### src/rtl/led_result_display.sv
// Decimal readout for the 8-bit statistics result: sequential double-dabble
// BCD conversion feeding a time-multiplexed 4-digit common-anode display.
module led_result_display #(
    parameter int REFRESH_DIV = 50000
) (
    input  logic       clk,
    input  logic       rst,
    input  logic [7:0] value,
    output logic [3:0] an,
    output logic [6:0] seg,
    output logic       dp,
    output logic       busy
);

    localparam int CW = $clog2(REFRESH_DIV);

    typedef enum logic [1:0] {
        IDLE,
        LOAD,
        SHIFT,
        DONE
    } conv_state_t;

    conv_state_t state, next_state;

    logic [7:0]    last_value;
    logic [7:0]    shift_reg;
    logic [11:0]   bcd;
    logic [11:0]   bcd_adj;
    logic [19:0]   shifted;
    logic [2:0]    shift_cnt;
    logic [3:0]    hundreds, tens, units;

    logic [CW-1:0] refresh_cnt;
    logic [1:0]    digit_idx;
    logic [3:0]    an_next;
    logic [6:0]    seg_next;

    function automatic logic [6:0] seg_decode(input logic [3:0] d);
        logic [6:0] code;
        case (d)
            4'd0:    code = 7'b1000000;
            4'd1:    code = 7'b1111001;
            4'd2:    code = 7'b0100100;
            4'd3:    code = 7'b0110000;
            4'd4:    code = 7'b0011001;
            4'd5:    code = 7'b0010010;
            4'd6:    code = 7'b0000010;
            4'd7:    code = 7'b1111000;
            4'd8:    code = 7'b0000000;
            4'd9:    code = 7'b0010000;
            default: code = 7'b1111111;
        endcase
        return code;
    endfunction

    assign dp = 1'b1;

    always_ff @(posedge clk or posedge rst) begin
        if (rst) begin
            state <= IDLE;
        end else begin
            state <= next_state;
        end
    end

    always_comb begin
        next_state = state;
        busy       = 1'b0;
        case (state)
            IDLE: begin
                if (value != last_value) begin
                    next_state = LOAD;
                end
            end
            LOAD: begin
                busy       = 1'b1;
                next_state = SHIFT;
            end
            SHIFT: begin
                busy = 1'b1;
                if (shift_cnt == 3'd7) begin
                    next_state = DONE;
                end
            end
            DONE: begin
                next_state = IDLE;
            end
            default: next_state = IDLE;
        endcase
    end

    // Add-3 correction happens before the shift; a nibble never exceeds 9 here,
    // so the corrected value always fits in 4 bits.
    always_comb begin
        bcd_adj = bcd;
        for (int n = 0; n < 3; n++) begin
            if (bcd[n*4 +: 4] >= 4'd5) begin
                bcd_adj[n*4 +: 4] = bcd[n*4 +: 4] + 4'd3;
            end
        end
        shifted = {bcd_adj, shift_reg} << 1;
    end

    always_ff @(posedge clk or posedge rst) begin
        if (rst) begin
            last_value <= 8'd0;
            shift_reg  <= 8'd0;
            bcd        <= 12'd0;
            shift_cnt  <= 3'd0;
            hundreds   <= 4'd0;
            tens       <= 4'd0;
            units      <= 4'd0;
        end else begin
            case (state)
                LOAD: begin
                    shift_reg  <= value;
                    last_value <= value;
                    bcd        <= 12'd0;
                    shift_cnt  <= 3'd0;
                end
                SHIFT: begin
                    bcd       <= shifted[19:8];
                    shift_reg <= shifted[7:0];
                    shift_cnt <= shift_cnt + 3'd1;
                end
                DONE: begin
                    hundreds <= bcd[11:8];
                    tens     <= bcd[7:4];
                    units    <= bcd[3:0];
                end
                default: ;
            endcase
        end
    end

    always_ff @(posedge clk or posedge rst) begin
        if (rst) begin
            refresh_cnt <= '0;
            digit_idx   <= 2'd0;
        end else if (refresh_cnt == CW'(REFRESH_DIV - 1)) begin
            refresh_cnt <= '0;
            digit_idx   <= digit_idx + 2'd1;
        end else begin
            refresh_cnt <= refresh_cnt + 1'b1;
        end
    end

    // Slot 3 is always blank but still gets its anode slot to keep duty uniform.
    always_comb begin
        an_next  = ~(4'b0001 << digit_idx);
        seg_next = 7'b1111111;
        case (digit_idx)
            2'd0: seg_next = seg_decode(units);
            2'd1: begin
                if (hundreds != 4'd0 || tens != 4'd0) begin
                    seg_next = seg_decode(tens);
                end
            end
            2'd2: begin
                if (hundreds != 4'd0) begin
                    seg_next = seg_decode(hundreds);
                end
            end
            default: seg_next = 7'b1111111;
        endcase
    end

    always_ff @(posedge clk or posedge rst) begin
        if (rst) begin
            an  <= 4'b1111;
            seg <= 7'b1111111;
        end else begin
            an  <= an_next;
            seg <= seg_next;
        end
    end

endmodule

### config.mk
export PLATFORM = ihp-sg13g2
export DESIGN_NAME = led_result_display
export DESIGN_NICKNAME = d
export VERILOG_FILES = /design/src/rtl/led_result_display.sv
export SDC_FILE = /design/constraint.sdc
export NUM_CORES = 1
export LEC_CHECK = 0
export ABC_CLOCK_PERIOD_IN_PS = 2040
export BUFFER_PORTS_ARGS = -buffer_cell sg13g2_buf_4
export CAP_MARGIN = 20
export CORE_MARGIN = 22
export CORE_UTILIZATION = 61
export DETAILED_ROUTE_END_ITERATION = 10
export HOLD_SLACK_MARGIN = 0.08
export PLACE_DENSITY = 0.82
export SLEW_MARGIN = 20
export SYNTH_ARGS = -nofsm -noshare
export SYNTH_HDL_FRONTEND = slang
export SYNTH_SLANG_ARGS = --single-unit
### constraint.sdc
create_clock -name clk -period 2.04 [get_ports clk]
set_input_delay 0.408 -clock clk [delete_from_list [all_inputs] [get_ports clk]]
set_output_delay 0.408 -clock clk [all_outputs]
set_load 0.1 [all_outputs]
* Word-level counts from Yosys, hierarchy flattened
Memories as Yosys holds them, arrays and structs flattened.
Index checks and enable logic that the tools add are counted.
** Word-level totals
- Register bits :: 74
- ROM bits :: 336
- Input port bits :: 10
- Output and inout port bits :: 13
- Logic and storage cells :: 58
- Memories :: 3
** Cells by class
- Add/subtract/negate cells :: 6
- Order comparisons :: 3
- Equal/unequal tests :: 10
- Shift operators :: 1
- Muxes and demuxes :: 14
- Bitwise logic cells :: 1
- Reductions and logical operators :: 8
** Memory list
- (name not given) :: depth 16, width 7, rd ports 1, clocked after memory_dff 0, write ports 0, line 41 : case (d)
- (name not given) :: depth 16, width 7, rd ports 1, clocked after memory_dff 0, write ports 0, line 41
- (name not given) :: depth 16, width 7, rd ports 1, clocked after memory_dff 0, write ports 0, line 41
** Operator list (number)
- case mux 12 bit (2 select lines) :: 1
- case mux 7 bit (3 select lines) :: 1
- adder 16 x 1 -> 16 bit, second input constant :: 1
- == test 16 bit, second input constant :: 1
- 2-to-1 mux 16 bit :: 1
- case mux 8 bit (2 select lines) :: 1
- 2-to-1 mux 7 bit :: 2
- greater-or-equal comparator 4 x 3 -> 1 bit, second input constant :: 3
- adder 4 x 2 -> 4 bit, second input constant :: 2
- 2-to-1 mux 4 bit :: 2
- inequality test 8 bit :: 1
- case mux 2 bit (4 select lines) :: 1
- nonzero test 4 bit :: 2
- == test 2 bit, second input constant :: 3
- case mux 3 bit (2 select lines) :: 1
- == test 2 x 1 -> 1 bit, second input constant :: 2
- zero test 2 bit :: 2
- 2-to-1 mux 2 bit :: 2
- inequality test 2 bit, second input constant :: 2
- NOT 4 bit :: 1
- << shifter 1 x 2 -> 4 bit, first input constant :: 1
- adder 3 x 1 -> 3 bit, second input constant :: 1
- adder 3 x 2 -> 3 bit, second input constant :: 1
- == test 3 bit, second input constant :: 1
- 7 further kinds :: 7

* Logic depth before layout (Yosys ltp)
Gate-level depths: netlist of run 1.
- Word-level depth :: 4
- Mapped depth :: 7

* Least setup slack after synthesis of run 1
No wires, ideal clock.
- Kind :: reg-to-output
- From :: register state[0]
- To :: output port busy
- Arrival time :: 1104 ps
- Setup slack :: 528 ps
- Cell stages (with the launch flop) :: 4
- Path buffers :: 2
- Path through :: dfrbpq_1 -> buf_2 -> buf_1 -> xor2_1
** Between the ends
- Longest elaborated chain between the ends :: 3
- Elaborated cells on any way between the ends :: 4
** RTL lines
- start, declared :: line 24 : conv_state_t state, next_state;
- start signal, assigned :: line 63 : state <= next_state;
- == test 2 bit or == test 2 x 1 -> 1 bit (tied branches) :: line 70 : case (state)
- OR reduction 2 bit (no source line) (*)
- 2-to-1 mux 1 bit (*) :: line 70
- end, declared :: line 12 : output logic busy
Mark *: on every way between the ends. The rest lies on a longest branch, timed or not.

* Worst setup path after layout of run 1
- From :: register state[1]
- To :: output port busy
Same word-level chain as after synthesis.

==> run_summary.xml, run 1 <==
<?xml version="1.0" encoding="UTF-8"?>
<metrics>
  <group name="finish">
    <metric name="largest_register_ff_count" unit="">16</metric>
    <metric name="nets" unit="">506</metric>
    <metric name="fillCellCount" unit="">539</metric>
    <metric name="post_route_utilization" unit="%">69.4</metric>
    <metric name="area_of_the_multi_input_gates" unit="µm²">3130</metric>
    <metric name="final-seq-area" unit="µm²">3630</metric>
    <metric name="layout_commonest_cell" unit="">sg13g2_dfrbpq_1</metric>
    <metric name="diodes" unit="">0</metric>
    <metric name="finalNonFillerCells" unit="">500</metric>
    <metric name="layout_common_cells" unit="">sg13g2_dfrbpq_1, sg13g2_o21ai_1, sg13g2_buf_1</metric>
    <metric name="largest_registers" unit="">refresh_cnt (16), bcd (12)</metric>
    <metric name="max_flop_register" unit="">refresh_cnt</metric>
    <metric name="share_of_cells_above_drive_strength_1" unit="%">7.80</metric>
    <metric name="syn_to_final_growth" unit="%">9.71</metric>
  </group>
  <group name="flow_run">
    <metric name="cap_viol_max_count" unit="">0</metric>
  </group>
  <group name="placement">
    <metric name="placed_cells" unit="">477</metric>
    <metric name="port-buffer-count" unit="">21</metric>
    <metric name="detailedPlace.worstSlack" unit="ns">0.778</metric>
    <metric name="gp_congestion" unit="">0.510</metric>
    <metric name="detailedPlacementHpwl" unit="mm">8.73</metric>
  </group>
  <group name="clocking">
    <metric name="max-clock-path-buffers" unit="">2</metric>
    <metric name="post_cts_resized" unit="">0</metric>
    <metric name="clock_tree.root_cell" unit="">sg13g2_buf_4</metric>
    <metric name="cts.reportedPaths.clkPinSlew" unit="ns">0.03</metric>
    <metric name="numCtsBuffers" unit="">17</metric>
    <metric name="htreeDepth" unit="">4</metric>
    <metric name="clkLatencyLatePin" unit="ns">0.33</metric>
    <metric name="clock_sinks" unit="">74</metric>
    <metric name="cts_tree" unit="">done</metric>
    <metric name="ctsHoldBuffers" unit="">0</metric>
    <metric name="cts_setup_buffers" unit="">0</metric>
  </group>
  <group name="die">
    <metric name="die_h" unit="µm">153</metric>
    <metric name="num_tap_cells" unit="">0</metric>
    <metric name="number_of_top_level_pins" unit="">23</metric>
    <metric name="rows" unit="">28</metric>
    <metric name="fp.dieArea" unit="µm²">23500</metric>
    <metric name="core_region_area" unit="µm²">11500</metric>
    <metric name="die_w" unit="µm">153</metric>
    <metric name="floorplan.initialDensity" unit="%">63.2</metric>
  </group>
  <group name="worst_setup_path">
    <metric name="endpoint_kind" unit="">primary output</metric>
    <metric name="critical_path_required" unit="ns">1.63</metric>
    <metric name="worst_setup_path_start_kind" unit="">register</metric>
    <metric name="crit_arrival" unit="ns">1.12</metric>
    <metric name="critPathTopFamily" unit="">buffers and inverters</metric>
    <metric name="critical_path_cell_with_the_highest_stage_delay" unit="">sg13g2_dfrbpq_1</metric>
    <metric name="r2r_setup_slack" unit="ns">0.74</metric>
    <metric name="reg2reg_to" unit="">bcd[9]</metric>
    <metric name="setup.worst_path.class" unit="">register to primary output</metric>
    <metric name="crit_path_max_fanout" unit="">6</metric>
    <metric name="r2r-start" unit="">state[0]</metric>
    <metric name="number_of_buffers_and_inverters_on_the_critical_path" unit="">2</metric>
    <metric name="critical_path.cell_chain" unit="">buf_1 &gt; xor2_1 &gt; buf_4</metric>
    <metric name="critical_path.max_stage_delay" unit="ns">0.22</metric>
    <metric name="timing.reg2reg.worst_path_depth" unit="">7</metric>
  </group>
  <group name="sta">
    <metric name="final_hold_viol_count" unit="">0</metric>
    <metric name="period_share" unit="%">75.1</metric>
    <metric name="rsz0062_at_grt" unit="">false</metric>
    <metric name="final_period_minus_worst_setup_slack" unit="ns">1.53</metric>
    <metric name="final.setup.worst_slack" unit="ns">0.507</metric>
    <metric name="slew-limit-headroom" unit="%">86.0</metric>
    <metric name="maxClockFrequency" unit="MHz">653</metric>
    <metric name="report.final.setup_viol" unit="">0</metric>
    <metric name="tns" unit="ns">0</metric>
    <metric name="clock_skew" unit="ns">0.00537</metric>
    <metric name="timing.final.max_slew_violations" unit="">0</metric>
    <metric name="pins_over_their_fanout_limit" unit="">1</metric>
    <metric name="pin_slew_with_the_least_headroom_to_its_limit" unit="ns">0.351</metric>
  </group>
  <group name="power">
    <metric name="fin_total_pwr" unit="mW">5.61</metric>
    <metric name="power_density" unit="nW/µm²">701</metric>
    <metric name="power_leakage" unit="nW">270</metric>
    <metric name="max-vdd-ir-drop" unit="mV">7.49</metric>
  </group>
  <group name="global_routing">
    <metric name="global_route_congestion_overflow_total" unit="">0</metric>
    <metric name="number_of_antenna_violations_at_the_first_check_in_global_routing" unit="">0</metric>
    <metric name="first_global_vias" unit="">3151</metric>
    <metric name="grt_start_max_net_pins" unit="">17</metric>
    <metric name="grt_first_pass_wirelength" unit="mm">18.9</metric>
    <metric name="track_usage" unit="%">6.90</metric>
  </group>
  <group name="logic_synthesis">
    <metric name="synth-seq-cells" unit="">74</metric>
    <metric name="netlist_instances" unit="">454</metric>
    <metric name="ys.warnings.count" unit="">1</metric>
    <metric name="sequential_area_share_after_synthesis" unit="%">49.7</metric>
    <metric name="synth_cell_type_count" unit="">30</metric>
    <metric name="synthesis.area" unit="µm²">7290</metric>
    <metric name="synthesis.nets" unit="">464</metric>
    <metric name="postSynthAreaPerCell" unit="µm²">16.1</metric>
  </group>
  <group name="detailed_routing">
    <metric name="vias_per_cell" unit="">6.55</metric>
    <metric name="route.detailed.drc" unit="">0</metric>
    <metric name="routed_wirelength" unit="mm">11.5</metric>
    <metric name="wire_per_inst" unit="µm">23.0</metric>
    <metric name="routed-wl-metal4" unit="µm">616</metric>
    <metric name="dr_wl_metal3" unit="mm">4.59</metric>
    <metric name="drtPass1Iterations" unit="">4</metric>
    <metric name="drt.antenna.violating_nets" unit="">0</metric>
    <metric name="number_of_drc_violations_after_detailed_routing_iteration_0" unit="">226</metric>
    <metric name="via_count" unit="">3274</metric>
    <metric name="routedLengthmetal2" unit="mm">6.27</metric>
  </group>
  <group name="hold_path">
    <metric name="min-delay-start" unit="">value[6]</metric>
    <metric name="timing.hold.worst.class" unit="">input port to register</metric>
    <metric name="hold_path_end" unit="">last_value[6]</metric>
    <metric name="holdPathStages" unit="">2</metric>
  </group>
  <group name="status">
    <metric name="status" unit="">complete, but fails checks</metric>
    <metric name="failed_checks" unit="">max-fanout violations</metric>
  </group>
</metrics>
area by class of cell:
cell class | instances | area share (%)
Multi-Input combinational cell | 303 | 39.2
Timing Repair Buffer | 64 | 7.71
Inverter | 35 | 2.38
Sequential cell | 74 | 45.3
Clock buffer | 17 | 4.90
Clock inverter | 6 | 0.408
Tie cell | 1 | 0.0907
worst max-delay path by stage:
stage | end | from | slack, ns | cells past startpoint
floorplan | an[0] | rst | 0.14 | 1
global placement | bcd[9] | state[0] | 0.85 | 7
detailed placement | bcd[9] | state[0] | 0.78 | 7
CTS | busy | state[1] | 0.50 | 3
global route | busy | state[1] | 0.43 | 3
finish | busy | state[1] | 0.51 | 3
synth_stat cells:
cell	count	area (µm²)
sg13g2_xor2_1	10	145
sg13g2_a21oi_1	26	236
sg13g2_a221oi_1	6	87.1
sg13g2_tiehi	1	7.26
sg13g2_and2_1	5	45.4
sg13g2_xnor2_1	19	276
sg13g2_nor2_1	26	189
sg13g2_nand2_1	25	181
sg13g2_dfrbpq_1	74	3630
sg13g2_and4_1	2	29.0
sg13g2_inv_1	35	191
sg13g2_buf_2	16	145
sg13g2_o21ai_1	56	508
sg13g2_nor2b_1	9	81.6
sg13g2_nor3_1	9	81.6
sg13g2_nor3_2	1	16.3
sg13g2_buf_1	24	174
sg13g2_nand4_1	8	87.1
sg13g2_buf_4	1	14.5
sg13g2_or3_1	3	38.1
sg13g2_or4_1	1	14.5
sg13g2_nand3_1	22	200
sg13g2_and3_1	2	25.4
sg13g2_nor4_1	6	65.3
sg13g2_nand2b_1	14	127
sg13g2_mux2_1	18	327
sg13g2_nand3b_1	3	38.1
sg13g2_a21o_1	5	63.5
sg13g2_a22oi_1	15	163
sg13g2_or2_1	12	109
power by group:
group	switching, mW	total [mW]	internal [mW]
clock	0.367	0.966	0.598
sequential	0.228	2.79	2.56
combinational	1.10	1.85	0.748
logic make-up after synthesis:
kind of cell	share of synthesized area, %
DFF	49.7
xor gates and xnor gates	5.77
AOI/OAI and AO/OA	14.5
muxes	4.48
other	0.0996
buffers and inverters	7.19
and+or+nand+nor	18.2
routing by layer:
metal   vias to the layer above  global-route usage (%)  share of wire [%]
Metal1                     1694                       -                  -
Metal2                     1454                    18.9                 54
Metal3                      122                    9.39                 40
Metal4                        4                   0.487                5.3
Metal5                        -                       0               0.33
worst reg2reg max path: stages (launching register included):
cell,delay (ns)
sg13g2_dfrbpq_1,0.17
sg13g2_buf_1,0.14
sg13g2_inv_1,0.14
sg13g2_buf_1,0.20
sg13g2_buf_1,0.20
sg13g2_a22oi_1,0.09
sg13g2_o21ai_1,0.11
sg13g2_mux2_1,0.12
stage by stage:
step	hold slack [ns]	area, µm²
final	0.285	8000
after global routing	0.257	8000
after CTS	0.274	8000
after detailed placement	0.296	7570
after global placement	0.277	7570
after floorplan	0.268	7290
No activity file was read; power rests on OpenSTA's default activity.
==> run 2: changes to the inputs <==
--- a/config.mk
+++ b/config.mk
@@ -5,7 +5,7 @@
 export SDC_FILE = /design/constraint.sdc
 export NUM_CORES = 1
 export LEC_CHECK = 0
-export ABC_CLOCK_PERIOD_IN_PS = 2040
+export ABC_CLOCK_PERIOD_IN_PS = 1500
 export BUFFER_PORTS_ARGS = -buffer_cell sg13g2_buf_4
 export CAP_MARGIN = 20
 export CORE_MARGIN = 22
==> constraint.sdc (replaced) <==
create_clock -name clk -period 1.5 [get_ports clk]
set_input_delay 0.3 -clock clk [delete_from_list [all_inputs] [get_ports clk]]
set_output_delay 0.3 -clock clk [all_outputs]
set_load 0.1 [all_outputs]
==> run 2 against run 1 <==
The flow still finishes with violations (max-fanout violations). Die area is the same. Total power is 37% higher. Clock power grew 38%. Worst setup slack lost 0.43 ns. Non-clock buffer count is 1 higher. Flip-flop and latch count unchanged. Count of clock-buffer cells in the layout is the same. Global-route usage down 0.22 points. Routed wire length fell by 3.2%. Via count decreased by 1.1%. First-iteration DRC count decreased by 23%. Largest cell class unchanged.
==> run_summary.xml, run 2 (same netlist as run 1, synthesis figures left out) <==
<?xml version="1.0" encoding="UTF-8"?>
<metrics>
  <group name="status">
    <metric name="status" unit="">complete, but fails checks</metric>
    <metric name="failed_checks" unit="">max-fanout violations</metric>
  </group>
  <group name="power">
    <metric name="power_switching_share" unit="%">30.2</metric>
    <metric name="share_clk_of_total_power" unit="%">17.4</metric>
    <metric name="switchingPower" unit="mW">2.31</metric>
    <metric name="power.internal" unit="mW">5.35</metric>
    <metric name="seqPwrFrac" unit="%">50.0</metric>
    <metric name="power_leakage" unit="nW">272</metric>
    <metric name="power_density" unit="nW/µm²">954</metric>
    <metric name="share_comb_of_total_power" unit="%">32.7</metric>
    <metric name="max-vdd-ir-drop" unit="mV">11.2</metric>
  </group>
  <group name="global_routing">
    <metric name="grt_start_max_net_pins" unit="">17</metric>
    <metric name="first_global_vias" unit="">3132</metric>
    <metric name="number_of_antenna_violations_at_the_first_check_in_global_routing" unit="">0</metric>
    <metric name="global_route_congestion_overflow_total" unit="">0</metric>
    <metric name="track_usage" unit="%">6.68</metric>
    <metric name="grt_first_pass_wirelength" unit="mm">18.4</metric>
  </group>
  <group name="worst_setup_path">
    <metric name="worst_setup_path_start_kind" unit="">register</metric>
    <metric name="critical_path_cell_with_the_highest_stage_delay" unit="">sg13g2_dfrbpq_1</metric>
    <metric name="critPathTopFamily" unit="">buffers and inverters</metric>
    <metric name="critical_path.max_stage_delay" unit="ns">0.26</metric>
    <metric name="setup.worst_path.class" unit="">register to primary output</metric>
    <metric name="endpoint_kind" unit="">primary output</metric>
    <metric name="r2r-start" unit="">refresh_cnt[0]</metric>
    <metric name="critical_path.cell_chain" unit="">buf_2 &gt; xor2_1 &gt; buf_8</metric>
    <metric name="number_of_buffers_and_inverters_on_the_critical_path" unit="">2</metric>
    <metric name="source_of_the_critical_timing_path" unit="">state[1]</metric>
    <metric name="crit_path_max_fanout" unit="">8</metric>
    <metric name="crit_arrival" unit="ns">1.13</metric>
    <metric name="critical_path_required" unit="ns">1.20</metric>
  </group>
  <group name="finish">
    <metric name="largest_registers" unit="">refresh_cnt (16), bcd (12)</metric>
    <metric name="syn_to_final_growth" unit="%">10.1</metric>
    <metric name="layout_common_cells" unit="">sg13g2_dfrbpq_1, sg13g2_o21ai_1, sg13g2_inv_1, sg13g2_buf_1</metric>
    <metric name="layout_commonest_cell" unit="">sg13g2_dfrbpq_1</metric>
    <metric name="final_design_area_no_fill" unit="µm²">8020</metric>
    <metric name="post_route_utilization" unit="%">69.6</metric>
    <metric name="nets" unit="">507</metric>
    <metric name="share_of_cells_above_drive_strength_1" unit="%">8.78</metric>
    <metric name="max_flop_register" unit="">refresh_cnt</metric>
    <metric name="fillCellCount" unit="">517</metric>
    <metric name="largest_register_ff_count" unit="">16</metric>
    <metric name="diodes" unit="">0</metric>
  </group>
  <group name="detailed_routing">
    <metric name="via_count" unit="">3238</metric>
    <metric name="routed_wirelength" unit="mm">11.2</metric>
    <metric name="vias_per_cell" unit="">6.46</metric>
    <metric name="drt.antenna.violating_nets" unit="">0</metric>
    <metric name="number_of_drc_violations_after_detailed_routing_iteration_0" unit="">174</metric>
    <metric name="drtPass1Iterations" unit="">4</metric>
    <metric name="wire_per_inst" unit="µm">22.3</metric>
    <metric name="route.detailed.drc" unit="">0</metric>
    <metric name="routed-wl-metal4" unit="µm">523</metric>
    <metric name="routedLengthmetal2" unit="mm">6.15</metric>
    <metric name="dr_wl_metal3" unit="mm">4.48</metric>
  </group>
  <group name="placement">
    <metric name="detailedPlacementHpwl" unit="mm">8.41</metric>
    <metric name="postPlaceCellArea" unit="µm²">7590</metric>
    <metric name="port-buffer-count" unit="">21</metric>
    <metric name="gp_congestion" unit="">0.507</metric>
  </group>
  <group name="flow_run">
    <metric name="cap_viol_max_count" unit="">0</metric>
  </group>
  <group name="clocking">
    <metric name="max-clock-path-buffers" unit="">2</metric>
    <metric name="clock_sinks" unit="">74</metric>
    <metric name="cts_setup_buffers" unit="">0</metric>
    <metric name="cts.reportedPaths.clkPinSlew" unit="ns">0.03</metric>
    <metric name="cts_tree" unit="">done</metric>
    <metric name="numCtsBuffers" unit="">17</metric>
    <metric name="clock_tree.root_cell" unit="">sg13g2_buf_4</metric>
    <metric name="clkLatencyLatePin" unit="ns">0.33</metric>
    <metric name="htreeDepth" unit="">4</metric>
  </group>
  <group name="sta">
    <metric name="pins_over_their_fanout_limit" unit="">1</metric>
    <metric name="rsz0062_at_grt" unit="">false</metric>
    <metric name="final_hold_viol_count" unit="">0</metric>
    <metric name="timing.final.max_slew_violations" unit="">0</metric>
    <metric name="maxClockFrequency" unit="MHz">701</metric>
    <metric name="slew-limit-headroom" unit="%">87.0</metric>
    <metric name="report.final.setup_viol" unit="">0</metric>
    <metric name="pin_slew_with_the_least_headroom_to_its_limit" unit="ns">0.325</metric>
    <metric name="final_period_minus_worst_setup_slack" unit="ns">1.43</metric>
    <metric name="period_share" unit="%">95.1</metric>
    <metric name="clock_skew" unit="ns">0.00346</metric>
    <metric name="tns" unit="ns">0</metric>
  </group>
  <group name="hold_path">
    <metric name="timing.hold.worst.class" unit="">input port to register</metric>
    <metric name="min-delay-start" unit="">value[0]</metric>
  </group>
  <group name="die">
    <metric name="number_of_top_level_pins" unit="">23</metric>
    <metric name="floorplan.initialDensity" unit="%">63.2</metric>
    <metric name="fp.dieArea" unit="µm²">23500</metric>
    <metric name="rows" unit="">28</metric>
    <metric name="core_region_area" unit="µm²">11500</metric>
    <metric name="num_tap_cells" unit="">0</metric>
    <metric name="die_w" unit="µm">153</metric>
    <metric name="die_h" unit="µm">153</metric>
  </group>
</metrics>
-- run 2: through the flow --
step                worst slack, ns  instances  power, mW  hold WS, ns
floorplan                    0.0961        454       5.74        0.268
global placement              0.366        478       6.17        0.283
detailed placement            0.259        478       6.30        0.289
CTS                          0.0424        501       7.64        0.166
global route                 0.0159        501       8.03        0.147
finish                       0.0731        501       7.66        0.173
-- run 2: power by group through the flow --
stage | clock network, mW | registers [mW] | logic [mW]
2_1_floorplan | 0 | 3.64 | 2.10
3_3_place_gp | 0 | 3.83 | 2.35
3_5_place_dp | 0 | 3.85 | 2.45
4_1_cts | 1.35 | 3.83 | 2.46
5_1_grt | 1.42 | 3.88 | 2.73
6_report | 1.33 | 3.83 | 2.50
-- run 2: per-layer routing --
| layer | vias up | global-route usage [%] | part of all wire [%] |
|---|---|---|---|
| Metal4 | 0 | 0.292 | 4.7 |
| Metal3 | 113 | 9.75 | 40 |
| Metal1 | 1699 | - | - |
| Metal5 | - | 0 | 0 |
| Metal2 | 1426 | 17.7 | 55 |
-- run 2: final cells by class --
cell class / count / area, µm² / share of cell area, %
Multi-Input combinational cell: 303 / 3130 / 39.1
Sequential cell: 74 / 3630 / 45.2
Clock inverter: 6 / 32.7 / 0.407
Timing Repair Buffer: 65 / 640 / 7.98
Inverter: 35 / 192 / 2.40
Clock buffer: 17 / 392 / 4.88
Tie cell: 1 / 7.26 / 0.0905
-- run 2: worst paths after layout --
path	cells after the start	to	slack (ns)
max reg2reg	4	digit_idx[1]	0.26
min in group asynchronous	3	seg[0]	0.33
max	3	busy	0.07
max in group asynchronous	4	hundreds[3]	0.84
min reg2reg	1	refresh_cnt[7]	0.29
min	2	last_value[0]	0.17
-- run 2: what timing repair did --
| item | 4_1_cts | 5_1_grt |
|---|---|---|
| gates resized for setup | 0 | 1 |
| setup endpoints to repair | 0 | 1 |
| hold buffers | 0 | 0 |
==> run 3: changes to the inputs <==
--- a/config.mk
+++ b/config.mk
@@ -5,14 +5,15 @@
 export SDC_FILE = /design/constraint.sdc
 export NUM_CORES = 1
 export LEC_CHECK = 0
-export ABC_CLOCK_PERIOD_IN_PS = 1500
 export BUFFER_PORTS_ARGS = -buffer_cell sg13g2_buf_4
 export CAP_MARGIN = 20
+export CELL_PAD_IN_SITES_DETAIL_PLACEMENT = 0
+export CELL_PAD_IN_SITES_GLOBAL_PLACEMENT = 1
 export CORE_MARGIN = 22
-export CORE_UTILIZATION = 61
+export CORE_UTILIZATION = 49
 export DETAILED_ROUTE_END_ITERATION = 10
 export HOLD_SLACK_MARGIN = 0.08
-export PLACE_DENSITY = 0.82
+export PLACE_DENSITY_LB_ADDON = 0.1
 export SLEW_MARGIN = 20
 export SYNTH_ARGS = -nofsm -noshare
 export SYNTH_HDL_FRONTEND = slang
==> run 3 against run 2 <==
The flow still finishes with violations (max-fanout violations). Cell count grew 0.80%. Count of clock-buffer cells in the layout is the same. Total power shrank 0.33%. Register-to-register slack lost 0.02 ns. Sequential power is essentially flat. Critical endpoint unchanged. Via count shrank 2.5%. First-iteration DRC count shrank 2.3%. Global-route usage shrank 0.88 points.
==> run_summary.xml, run 3 (same netlist as run 1, synthesis figures left out) <==
<?xml version="1.0" encoding="UTF-8"?>
<metrics>
  <group name="clocking">
    <metric name="htreeDepth" unit="">4</metric>
    <metric name="max-clock-path-buffers" unit="">2</metric>
    <metric name="cts.reportedPaths.clkPinSlew" unit="ns">0.03</metric>
    <metric name="clock_sinks" unit="">74</metric>
    <metric name="cts_tree" unit="">done</metric>
    <metric name="ctsHoldBuffers" unit="">0</metric>
    <metric name="clock_tree.root_cell" unit="">sg13g2_buf_4</metric>
    <metric name="clkLatencyLatePin" unit="ns">0.33</metric>
    <metric name="numCtsBuffers" unit="">17</metric>
    <metric name="cts_setup_buffers" unit="">0</metric>
    <metric name="post_cts_resized" unit="">0</metric>
  </group>
  <group name="placement">
    <metric name="detailedPlacementHpwl" unit="mm">8.39</metric>
    <metric name="detailedPlace.worstSlack" unit="ns">0.284</metric>
    <metric name="gp_congestion" unit="">0.477</metric>
    <metric name="port-buffer-count" unit="">21</metric>
  </group>
  <group name="finish">
    <metric name="layout_commonest_cell" unit="">sg13g2_dfrbpq_1</metric>
    <metric name="largest_register_ff_count" unit="">16</metric>
    <metric name="layout_common_cells" unit="">sg13g2_dfrbpq_1, sg13g2_o21ai_1, sg13g2_inv_1, sg13g2_buf_1</metric>
    <metric name="largest_registers" unit="">refresh_cnt (16), bcd (12)</metric>
    <metric name="max_flop_register" unit="">refresh_cnt</metric>
    <metric name="share_of_cells_above_drive_strength_1" unit="%">9.50</metric>
    <metric name="syn_to_final_growth" unit="%">10.6</metric>
    <metric name="diodes" unit="">0</metric>
    <metric name="nets" unit="">511</metric>
  </group>
  <group name="detailed_routing">
    <metric name="route.detailed.drc" unit="">0</metric>
    <metric name="routed_wirelength" unit="mm">11.3</metric>
    <metric name="number_of_drc_violations_after_detailed_routing_iteration_0" unit="">170</metric>
    <metric name="via_count" unit="">3157</metric>
    <metric name="drt.antenna.violating_nets" unit="">0</metric>
    <metric name="wire_per_inst" unit="µm">22.4</metric>
    <metric name="drtPass1Iterations" unit="">4</metric>
    <metric name="vias_per_cell" unit="">6.25</metric>
  </group>
  <group name="status">
    <metric name="status" unit="">complete, but fails checks</metric>
    <metric name="failed_checks" unit="">max-fanout violations</metric>
  </group>
  <group name="worst_setup_path">
    <metric name="critical_path.max_stage_delay" unit="ns">0.24</metric>
    <metric name="critPathTopFamily" unit="">buffers and inverters</metric>
    <metric name="critical_path.cell_chain" unit="">buf_1 &gt; xor2_1 &gt; buf_8</metric>
    <metric name="setup.worst_path.class" unit="">register to primary output</metric>
    <metric name="endpoint_kind" unit="">primary output</metric>
    <metric name="critical_path_cell_with_the_highest_stage_delay" unit="">sg13g2_dfrbpq_1</metric>
    <metric name="crit_path_max_fanout" unit="">8</metric>
    <metric name="r2r-start" unit="">refresh_cnt[0]</metric>
    <metric name="worst_setup_path_start_kind" unit="">register</metric>
    <metric name="number_of_buffers_and_inverters_on_the_critical_path" unit="">2</metric>
    <metric name="source_of_the_critical_timing_path" unit="">state[0]</metric>
    <metric name="crit_arrival" unit="ns">1.07</metric>
    <metric name="critical_path_required" unit="ns">1.20</metric>
  </group>
  <group name="die">
    <metric name="core_region_area" unit="µm²">14700</metric>
    <metric name="num_tap_cells" unit="">0</metric>
    <metric name="number_of_top_level_pins" unit="">23</metric>
    <metric name="die_h" unit="µm">166</metric>
    <metric name="fp.dieArea" unit="µm²">27500</metric>
    <metric name="die_w" unit="µm">166</metric>
    <metric name="rows" unit="">32</metric>
    <metric name="floorplan.initialDensity" unit="%">49.6</metric>
  </group>
  <group name="global_routing">
    <metric name="grt_use_metal3" unit="%">8.40</metric>
    <metric name="busiest_layer_in_global_routing" unit="">Metal2</metric>
    <metric name="first_global_vias" unit="">3126</metric>
    <metric name="track_usage" unit="%">5.80</metric>
    <metric name="number_of_antenna_violations_at_the_first_check_in_global_routing" unit="">0</metric>
    <metric name="grt_util_metal4" unit="%">0</metric>
    <metric name="grt_start_max_net_pins" unit="">17</metric>
    <metric name="globalRoutemetal2Util" unit="%">15.7</metric>
    <metric name="global_route_congestion_overflow_total" unit="">0</metric>
    <metric name="grt_first_pass_wirelength" unit="mm">18.9</metric>
  </group>
  <group name="sta">
    <metric name="maxClockFrequency" unit="MHz">731</metric>
    <metric name="pins_over_their_fanout_limit" unit="">1</metric>
    <metric name="slew-limit-headroom" unit="%">86.5</metric>
    <metric name="final.setup.worst_slack" unit="ns">0.132</metric>
    <metric name="period_share" unit="%">91.2</metric>
    <metric name="clock_skew" unit="ns">0.00356</metric>
    <metric name="timing.final.max_slew_violations" unit="">0</metric>
    <metric name="pin_slew_with_the_least_headroom_to_its_limit" unit="ns">0.339</metric>
    <metric name="rsz0062_at_grt" unit="">false</metric>
    <metric name="report.final.setup_viol" unit="">0</metric>
    <metric name="final_period_minus_worst_setup_slack" unit="ns">1.37</metric>
    <metric name="tns" unit="ns">0</metric>
    <metric name="final_hold_viol_count" unit="">0</metric>
  </group>
  <group name="hold_path">
    <metric name="min-delay-start" unit="">value[4]</metric>
    <metric name="timing.hold.worst.class" unit="">input port to register</metric>
  </group>
  <group name="flow_run">
    <metric name="cap_viol_max_count" unit="">0</metric>
  </group>
  <group name="power">
    <metric name="power_leakage" unit="nW">451</metric>
    <metric name="power_density" unit="nW/µm²">946</metric>
    <metric name="max-vdd-ir-drop" unit="mV">19.3</metric>
  </group>
</metrics>
-- run 3: changes by cell type in the layout (fill, tap and decap cells not counted) --
| cell | delta |
|---|---|
| sg13g2_buf_4 | +1 |
| sg13g2_buf_2 | +3 |
-- run 3: final cells by class --
class                      count  area (µm²)
multi-input combinational    303        3130
clock buffer                  17         392
timing repair buffer          69         682
clock inverter                 6        32.7
sequential                    74        3630
tie                            1        7.26
inverter                      35         192
fill                         841        6620
-- run 3: path summary, 6_finish.rpt --
kind / to / slack [ns] / cells after the start
min in group asynchronous: refresh_cnt[1] / 0.23 / 2
hold reg to reg: units[1] / 0.29 / 2
setup reg to reg: refresh_cnt[15] / 0.24 / 4
hold / removal: last_value[4] / 0.17 / 2
max in group asynchronous: hundreds[1] / 0.78 / 5
setup / recovery: busy / 0.13 / 3
-- run 3: metal layers --
layer / share of wire (%) / vias up / routed length, µm
Metal5: 0 / - / 0
Metal4: 1.7 / 0 / 198
Metal3: 41 / 45 / 4640
Metal2: 57 / 1416 / 6490
Metal1: - / 1696 / -
-- run 3: through the flow --
| stage | instances | power, mW | instance area [µm²] | utilization [%] | hold WS (ns) |
|---|---|---|---|---|---|
| global route | 505 | 8.07 | 8070 | 54.9 | 0.135 |
| detailed placement | 482 | 6.28 | 7630 | 52.0 | 0.283 |
| CTS | 505 | 7.65 | 8060 | 54.8 | 0.151 |
| floorplan | 454 | 5.74 | 7290 | - | 0.268 |
| finish | 505 | 7.63 | 8070 | 54.9 | 0.170 |
| global placement | 481 | 6.23 | 7620 | 51.9 | 0.268 |
-- run 3: power breakdown --
group / switching (mW) / internal (mW) / total [mW]
Sequential: 0.316 / 3.48 / 3.80
Clock: 0.530 / 0.814 / 1.35
Combinational: 1.44 / 1.05 / 2.49
Total: 2.28 / 5.35 / 7.63
